### config.mk
export PLATFORM = asap7
export DESIGN_NAME = time_parameters
export DESIGN_NICKNAME = d
export VERILOG_FILES = /design/src/rtl/time_parameters.sv
export SDC_FILE = /design/constraint.sdc
export NUM_CORES = 1
export LEC_CHECK = 0
export BUFFER_PORTS_ARGS = -buffer_cell BUFx2_ASAP7_75t_R
export CAP_MARGIN = 20
export CELL_PAD_IN_SITES_DETAIL_PLACEMENT = 1
export CELL_PAD_IN_SITES_GLOBAL_PLACEMENT = 1
export CORE_UTILIZATION = 35
export CORNER = BC
export CTS_CLUSTER_DIAMETER = 15
export DETAILED_ROUTE_END_ITERATION = 16
export HOLD_SLACK_MARGIN = 5.0
export MAX_ROUTING_LAYER = M5
export PLACE_DENSITY = 0.65
export SLEW_MARGIN = 20
export SYNTH_ARGS = -nofsm -noshare
export SYNTH_HDL_FRONTEND = slang
export SYNTH_SLANG_ARGS = --single-unit
export TNS_END_PERCENT = 100
### constraint.sdc
# times in ps, capacitances in fF
create_clock -name clk -period 80 [get_ports clk]
set_input_delay 4 -clock clk [delete_from_list [all_inputs] [get_ports clk]]
set_output_delay 4 -clock clk [all_outputs]
set_load 1 [all_outputs]
### src/rtl/time_parameters.sv
// Programmable traffic-light interval store: three WIDTH-bit intervals (base, extended, yellow),
// rewritten one at a time by a synchronised strobe and read combinationally by address.
module time_parameters #(
    parameter int             WIDTH    = 4,
    parameter logic [WIDTH-1:0] DEF_BASE = 4'd6,
    parameter logic [WIDTH-1:0] DEF_EXT  = 4'd3,
    parameter logic [WIDTH-1:0] DEF_YEL  = 4'd2
) (
    input  logic             clk,
    input  logic             sys_reset,
    input  logic [1:0]       selector,
    input  logic [WIDTH-1:0] reprogram_value,
    input  logic             prg_sync_in,
    input  logic [1:0]       interval_address,
    output logic [WIDTH-1:0] output_value
);

    localparam int NUM_INT = 3;

    logic [NUM_INT-1:0][WIDTH-1:0] param;
    logic                          wr_ok;

    // A zero interval would stall the timer, so it is never committed.
    assign wr_ok = prg_sync_in && (selector != 2'd3) && (reprogram_value != '0);

    always_ff @(posedge clk or negedge sys_reset) begin
        if (!sys_reset) begin
            param[0] <= DEF_BASE;
            param[1] <= DEF_EXT;
            param[2] <= DEF_YEL;
        end else if (wr_ok) begin
            param[selector] <= reprogram_value;
        end
    end

    // Address 11 aliases to the base interval.
    always_comb begin
        output_value = param[0];
        case (interval_address)
            2'd1:    output_value = param[1];
            2'd2:    output_value = param[2];
            default: output_value = param[0];
        endcase
    end

endmodule

==> flow_metrics.tcl, run 1 <==
set metrics [dict create \
    crit_type "flop to primary output" \
    dr_wl_m4_um 11 \
    synth_area_leaders "DFFASRHQNx1 (41%), AND4x1 (11%), OAI22x1 (10%), OR3x1 (6.3%), AO221x2 (5.8%)" \
    path_max_fanout 2 \
    grt_pass1_wl_um 389 \
    layout-drive-gt1-share 0.403 \
    numCtsBuffers 3 \
    total_leakage_power_nw 7.79 \
    wl_m2_um 87 \
    required_ps 76 \
    wl_per_cell_um 1.30 \
    gr-total-overflow 0 \
    via_count 876 \
    dpl-instance-area_um2 15.6 \
    fin_hold_ws_ps 5.71 \
    synth_top_area_share 0.408 \
    crit_path_top_delay_cell "DFFASRHQNx1" \
    max_cap_viol_count 0 \
    top_regs "param x12" \
    ys_ff_latch 12 \
    grtUsagem2 0.107 \
    stdcell_area_um2 16.1 \
    rsz0062_at_grt "yes" \
    min_path_type "input port to flop" \
    irDropWorstVdd_v 0.0175 \
    tns_ps -220 \
    max_slew_margin 0.863 \
    startpoint_type "flop" \
    power_switching_share 0.314 \
    busiest_layer "M3" \
    clock_latency_ps 29 \
    status "complete, but fails checks" \
    seq_area_frac_synth 0.408 \
    core_um2 30.0 \
    maxSlewViolCount 0 \
    crit_arrival_ps 123 \
    hpwl_um 198 \
    largest_reg_flops 12 \
    cts_max_path_buffers 2 \
    final.period_utilization 1.59 \
    mostFrequentLayoutCell "BUFx3" \
    cts_tree "done" \
    dr_wl_m3_um 115 \
    setup_violations 16 \
    powerDensity_mw_per_mm2 41800 \
    syn_inst 77 \
    layout_common_cells "BUFx3 (24), BUFx2 (17), AND4x1 (12), DFFASRHQNx1 (12), TIEHIx1 (12)" \
    p_int_mw 0.462 \
    clock_sink_count 12 \
    nNetsFinal 142 \
    portBuffers 14 \
    dieArea_um2 58.4 \
    cp_slowest_stage_delay_ps 45 \
    pwr-share-comb 0.424 \
    cts_root_buffer "BUFx2" \
    finClkSkew_ps 0 \
    fmax_mhz 7870 \
    vias_per_cell 5.18 \
    syn-cell-area_um2 11.1 \
    drc 0 \
    p_switching_mw 0.212 \
    drtAntennaViolNets 0 \
    avgSynthCellArea_um2 0.145 \
    p_seq_frac 0.405 \
    wirelength_um 219 \
    yosys_warnings 1 \
    start_util 0.371 \
    critPathCaptureType "primary output" \
    drt_iter0_drc 11 \
    fin_util 0.537 \
    path_clk_slew_ps 14 \
    die_w_um 7.64 \
    rows 20 \
    fp.dieH_um 7.64 \
    cp_top_family "flip-flops" \
    clockPowerShare 0.171 \
    gp_congestion 0.527 \
    top_register "param" \
    layout_setup_ws_ps -47.0 \
    cts_max_level 1 \
    synthDistinctLibCells 14 \
    grt_pass1_vias 935 \
    critPathBufInv 1 \
    finalHoldViolations 0 \
    first_pass_iters 2 \
    io_pins 15 \
    gr-usage-m4 0.00565 \
    grt_max_degree 13 \
    area_delta_synth_final_pct 44.8 \
    track_usage 0.0655 \
    crit_chain "NOR2x1 > AO221x2 > BUFx3" \
    failed_checks "setup timing" \
    m3_usage 0.112 \
    finalCriticalPeriod_ps 127 \
    synth_area_leader_cell "DFFASRHQNx1" \
    worst_pin_slew_ps 43.9 \
    insertedDiodeCount 0 \
]
-- area by class of cell --
cell class | count | area, µm²
fill | 233 | 13.9
clock buffer | 3 | 0.219
inverter | 11 | 0.539
tie | 12 | 0.525
sequential | 12 | 4.55
timing repair buffer | 42 | 3.70
multi-input combinational | 49 | 5.42
tap | 40 | 1.17
-- tightest hold or removal path, delay by kind of cell --
family	cells	cell delay, ps
and+or+nand+nor	2	24
buffers and inverters	1	13
AOI/OAI and AO/OA	1	5
-- per-layer routing --
layer  share of wire  up-vias
M6                 0        0
M3              0.53       29
M5             0.018        0
M4             0.050        2
M1                 -      369
M7                 0        -
M2              0.40      476
-- final timing paths --
check	from	end	slack (ps)	cells past startpoint
hold reg to reg	param[10]	param[10]	49	2
setup / recovery	param[1]	output_value[1]	-47	3
hold / removal	reprogram_value[2]	param[2]	6	4
min in group asynchronous	sys_reset	param[7]	11	4
setup reg to reg	param[4]	param[4]	-6	2
max in group asynchronous	sys_reset	param[9]	42	4
-- logic make-up (layout without fill, tap and decap cells) --
group / count (synthesis) / in the layout / share of synthesized area
xor gates and xnor gates: 1 / 1 / 0.0157
DFF: 12 / 12 / 0.408
other: 1 / 12 / 0.00393
and+or+nand+nor: 32 / 32 / 0.267
buffers and inverters: 15 / 56 / 0.101
AOI/OAI and AO/OA: 16 / 16 / 0.204
-- Yosys cell counts --
master and count:
OR3x1 8, AO221x2 4, TIEHIx1 1, DFFASRHQNx1 12, NOR2x1 5, NAND2x1 6, OAI22x1 8, BUFx6f 4
AND4x1 12, INVx3 2, XOR2x1 1, INVx1 9, AND2x2 1, OAI21x1 4
-- per-stage QoR --
step | setup slack [ps] | total power, mW | std cells
after global placement | -18.9 | 0.548 | 162
after global routing | -50.0 | 0.695 | 169
final | -47.0 | 0.674 | 169
after CTS | -47.9 | 0.679 | 169
after detailed placement | -19.4 | 0.553 | 162
after floorplan | -1.50 | 0.420 | 88
-- power groups by stage --
stage | Clock [mW] | Sequential [mW] | Combinational (mW)
2_1_floorplan | 0 | 0.284 | 0.136
3_3_place_gp | 0 | 0.279 | 0.270
3_5_place_dp | 0 | 0.280 | 0.273
4_1_cts | 0.118 | 0.273 | 0.287
5_1_grt | 0.122 | 0.275 | 0.298
6_report | 0.115 | 0.273 | 0.286
-- what timing repair did --
| action | in CTS | in global routing |
|---|---|---|
| setup buffers | 7 | 0 |
| hold buffers | 4 | 0 |
| gates resized for setup | 4 | 0 |
| endpoints found under the hold margin | 14 | 0 |
| endpoints found under the setup margin | 16 | 16 |
| pin swaps | 12 | 0 |
(Power assumes the default switching activity.)
==> run 2: changes to the inputs <==
CELL_PAD_IN_SITES_GLOBAL_PLACEMENT = 2   (was 1)
CORE_UTILIZATION = 33   (was 35)
PLACE_DENSITY = 0.72   (was 0.65)
==> run 2 against run 1 <==
Against the previous run: sequential power barely moved; clock power up 56%; core utilization decreased by 3.3 points; total power is 9.6% higher; largest cell class unchanged; clock skew is the same; via count fell by 1.1%; the flow still finishes with violations (setup timing).
==> flow_metrics.tcl, run 2 (synthesis results as in run 1) <==
set metrics [dict create \
    track_usage 0.0678 \
    gr-total-overflow 0 \
    worstHoldStart "selector[1]" \
    finalHoldViolations 0 \
    top_register "param" \
    io_pins 15 \
    fin_hold_ws_ps 6.75 \
    core_um2 32.8 \
    finalCriticalPeriod_ps 128 \
    first_pass_iters 2 \
    via_count 866 \
    crit_type "flop to primary output" \
    max_cap_viol_count 0 \
    layout_common_cells "BUFx3 (24), BUFx2 (17), AND4x1 (12), DFFASRHQNx1 (12), TIEHIx1 (12)" \
    rsz0062_at_grt "yes" \
    cts_max_level 1 \
    grt_max_degree 13 \
    p_switching_mw 0.219 \
    wl_m2_um 91 \
    max_slew_margin 0.865 \
    grt_pass1_wl_um 405 \
    failed_checks "setup timing" \
    insertedDiodeCount 0 \
    largest_reg_flops 12 \
    dieArea_um2 61.0 \
    fillers 231 \
    min_path_type "input port to flop" \
    cts_tree "done" \
    mostFrequentLayoutCell "BUFx3" \
    powerDensity_mw_per_mm2 44700 \
    start_util 0.340 \
    path_clk_slew_ps 16 \
    status "complete, but fails checks" \
    area_delta_synth_final_pct 48.2 \
    layout-drive-gt1-share 0.412 \
    cts_root_buffer "BUFx2" \
    clock_sink_count 12 \
    pwr-share-comb 0.389 \
    crit_start "param[1]" \
    p_int_mw 0.519 \
    path_max_fanout 2 \
    total_leakage_power_nw 8.08 \
    fp.dieH_um 7.81 \
    die_w_um 7.81 \
    p_seq_frac 0.369 \
    critPathCaptureType "primary output" \
    clock_latency_ps 29 \
    numCtsBuffers 3 \
    grt_pass1_vias 947 \
    report.power.total_mw 0.739 \
    drtAntennaViolNets 0 \
    dr_wl_m4_um 10 \
    reg2reg_from "param[6]" \
    setup_violations 16 \
    worst_pin_slew_ps 43.2 \
    dr_wl_m3_um 116 \
    wl_per_cell_um 1.29 \
    irDropWorstVdd_v 0.0221 \
    fin_util 0.504 \
    startpoint_type "flop" \
    power_switching_share 0.297 \
    maxSlewViolCount 0 \
    gp_congestion 0.523 \
    portBuffers 14 \
    final.period_utilization 1.60 \
    drc 0 \
    rows 21 \
    wirelength_um 223 \
    drt_iter0_drc 25 \
    vias_per_cell 5.01 \
    nNetsFinal 143 \
    layout_setup_ws_ps -47.8 \
    top_regs "param x12" \
    clockPowerShare 0.242 \
    cts_max_path_buffers 2 \
    hpwl_um 199 \
    tns_ps -223 \
    fmax_mhz 7830 \
    finClkSkew_ps 0 \
    crit_arrival_ps 124 \
    required_ps 76 \
]
-- run 2: cell count changes in the layout (fill, tap and decap cells not counted) --
| cell | delta |
|---|---|
| BUFx6f | +1 |
| BUFx8 | +1 |
-- run 2: layout make-up --
| cell class | count | area, µm² | area share |
|---|---|---|---|
| Multi-Input combinational cell | 49 | 5.42 | 0.329 |
| Timing Repair Buffer | 43 | 3.85 | 0.233 |
| Tap cell | 42 | 1.22 | 0.0742 |
| Sequential cell | 12 | 4.55 | 0.276 |
| Clock buffer | 4 | 0.394 | 0.0239 |
| Tie cell | 12 | 0.525 | 0.0318 |
| Inverter | 11 | 0.539 | 0.0327 |
-- run 2: power by group through the flow --
| stage | Combinational, mW | Clock [mW] | Sequential (mW) |
|---|---|---|---|
| final | 0.287 | 0.179 | 0.272 |
| after global routing | 0.303 | 0.188 | 0.275 |
| after CTS | 0.290 | 0.180 | 0.272 |
| after detailed placement | 0.276 | 0 | 0.279 |
| after global placement | 0.274 | 0 | 0.278 |
| after floorplan | 0.136 | 0 | 0.284 |
-- run 2: worst max-delay path, cell delays in order (launching register included) --
cell         delay [ps]
DFFASRHQNx1          45
NOR2x1                9
AO221x2              26
BUFx3                13
-- run 2: routing by layer --
metal	track usage	vias up	part of all wire
M7	-	-	0
M6	-	0	0
M5	0.0202	0	0.018
M4	0.0104	2	0.045
M3	0.111	21	0.52
M2	0.111	471	0.41
M1	-	372	-
-- run 2: worst paths after layout --
| path | end | slack, ps | depth (start not counted) |
|---|---|---|---|
| setup / recovery | output_value[1] | -48 | 3 |
| hold / removal | param[3] | 7 | 4 |
| setup reg to reg | param[6] | -5 | 2 |
| hold reg to reg | param[7] | 49 | 2 |
| max in group asynchronous | param[5] | 43 | 4 |
| min in group asynchronous | param[8] | 10 | 4 |
-- run 2: repair_timing --
item / 4_1_cts / 5_1_grt
setup buffers: 8 / 1
hold endpoints to repair: 13 / 0
endpoints found under the setup margin: 16 / 16
hold buffers: 4 / 0
pin swaps: 12 / 1
gates resized for setup: 4 / 0
-- run 2: per-stage QoR --
stage	instance area, µm²	setup WS (ps)	cells
after floorplan	11.6	-1.50	88
after global placement	15.8	-18.8	165
after detailed placement	15.8	-20.3	165
after CTS	16.5	-48.5	173
after global routing	16.5	-52.4	173
final	16.5	-47.8	173
==> run 3: changes to the inputs <==
BUFFER_PORTS_ARGS = -buffer_cell BUFx4_ASAP7_75t_R   (was -buffer_cell BUFx2_ASAP7_75t_R)
TNS_END_PERCENT = 30   (was 100)
==> run 3 against run 2 <==
Against the previous run: the run still ends with setup timing unresolved; worst hold slack improved by 2.3 ps; maximum frequency is 0.73% lower; final area is 4.6% higher; register-to-register slack worse by 11 ps; total power up 5.5%; non-clock buffer count is 4 higher; global-route usage fell by 0.094 points; core utilization grew 2.3 points; wire length is 1.8% lower; sequential power hardly changed; setup slack worse by 0.94 ps; sequential share of layout area decreased by 1.2 points.
==> flow_metrics.tcl, run 3 (synthesis results as in run 1) <==
set metrics [dict create \
    status "complete, but fails checks" \
    failed_checks "setup timing" \
    nNetsFinal 147 \
    cts_root_buffer "BUFx2" \
    irDropWorstVdd_v 0.0224 \
    top_register "param" \
    placed_cells 166 \
    largest_reg_flops 12 \
    core_um2 32.8 \
    critPathCaptureType "primary output" \
    crit_chain "NOR2x1 > AO221x2 > BUFx6f" \
    drtAntennaViolNets 0 \
    crit_arrival_ps 125 \
    portBuffers 14 \
    start_util 0.340 \
    min_path_type "input port to flop" \
    path_max_fanout 2 \
    startpoint_type "flop" \
    setup_violations 16 \
    max_slew_margin 0.864 \
    clock_sink_count 12 \
    rows 21 \
    crit_type "flop to primary output" \
    hpwl_um 198 \
    cts_tree "done" \
    fmax_mhz 7770 \
    grt_pass1_vias 935 \
    clock_latency_ps 30 \
    fp.dieH_um 7.81 \
    area_delta_synth_final_pct 55.0 \
    total_leakage_power_nw 8.80 \
    cp_top_family "flip-flops" \
    crit_path_top_delay_cell "DFFASRHQNx1" \
    finalCriticalPeriod_ps 129 \
    die_w_um 7.81 \
    layout_common_cells "BUFx3 (26), AND4x1 (12), DFFASRHQNx1 (12), TIEHIx1 (12), BUFx4 (10)" \
    rsz0062_at_grt "yes" \
    via_count 898 \
    max_cap_viol_count 0 \
    finalHoldViolations 0 \
    critPathBufInv 1 \
    wirelength_um 219 \
    required_ps 76 \
    cts_max_path_buffers 2 \
    drt_iter0_drc 18 \
    grt_max_degree 13 \
    cts_max_level 1 \
    layout-drive-gt1-share 0.430 \
    powerDensity_mw_per_mm2 45100 \
    insertedDiodeCount 0 \
    wl_per_cell_um 1.24 \
    fin_cells 177 \
    gp_congestion 0.508 \
    cp_slowest_stage_delay_ps 46 \
    vias_per_cell 5.07 \
    mostFrequentLayoutCell "BUFx3" \
    finClkSkew_ps 0 \
    maxSlewViolCount 0 \
    numCtsBuffers 3 \
    first_pass_iters 2 \
    track_usage 0.0668 \
    path_clk_slew_ps 16 \
    drc 0 \
    dieArea_um2 61.0 \
    grt_pass1_wl_um 400 \
    worst_pin_slew_ps 43.5 \
    layout_setup_ws_ps -48.7 \
    fin_util 0.527 \
    gr-total-overflow 0 \
    final.period_utilization 1.61 \
    io_pins 15 \
    top_regs "param x12" \
]
-- run 3: changes by cell type in the layout (fill, tap and decap cells not counted), sizes merged --
cell	change
BUF	+4
-- run 3: path summary, 6_finish.rpt --
path | cells past startpoint | start | slack (ps) | endpoint
max reg2reg | 3 | param[1] | -15 | param[1]
min | 4 | prg_sync_in | 9 | param[0]
min reg2reg | 2 | param[5] | 49 | param[5]
max in group asynchronous | 4 | sys_reset | 39 | param[5]
max | 3 | param[2] | -49 | output_value[2]
min in group asynchronous | 4 | sys_reset | 14 | param[8]
-- run 3: cell type report --
class	count	area (µm²)
sequential	12	4.55
inverter	11	0.539
timing repair buffer	47	4.61
tap	42	1.22
clock buffer	4	0.394
fill	243	15.5
multi-input combinational	49	5.42
tie	12	0.525
-- run 3: worst register-to-register path, stage delays in order, from the launching register on --
cell         delay [ps]
DFFASRHQNx1          46
BUFx3                17
BUFx3                12
OAI21x1               8
-- run 3: power breakdown --
part | switching, mW | total (mW) | internal [mW] | leakage, nW
clock network | 0.0725 | 0.179 | 0.106 | 0.283
registers | 0.0279 | 0.273 | 0.245 | 1.39
logic | 0.125 | 0.327 | 0.202 | 7.13
-- run 3: routing by layer --
metal	GRT usage	wire [µm]	up-vias
M1	-	-	380
M2	0.113	92	483
M3	0.109	111	29
M4	0.00486	10	6
M5	0.0223	5	0
M6	-	0	0
M7	-	0	-
-- run 3: repair_timing --
action	in CTS	in global routing
setup buffers	1	2
gates resized for setup	8	0
hold buffers	4	0
setup endpoints to repair	16	16
pin swaps	12	0
endpoints found under the hold margin	16	0
-- run 3: per-stage QoR --
step | instance area [µm²] | power (mW) | setup slack, ps | hold WS, ps | TNS [ps]
after detailed placement | 16.1 | 0.571 | -27.0 | 12.3 | -226
after global placement | 16.1 | 0.568 | -25.8 | 12.2 | -211
after global routing | 17.3 | 0.807 | -53.7 | 8.51 | -304
after floorplan | 11.6 | 0.420 | -1.50 | -21.8 | -6.01
final | 17.3 | 0.779 | -48.7 | 9.03 | -265
after CTS | 17.1 | 0.773 | -49.4 | 8.66 | -246
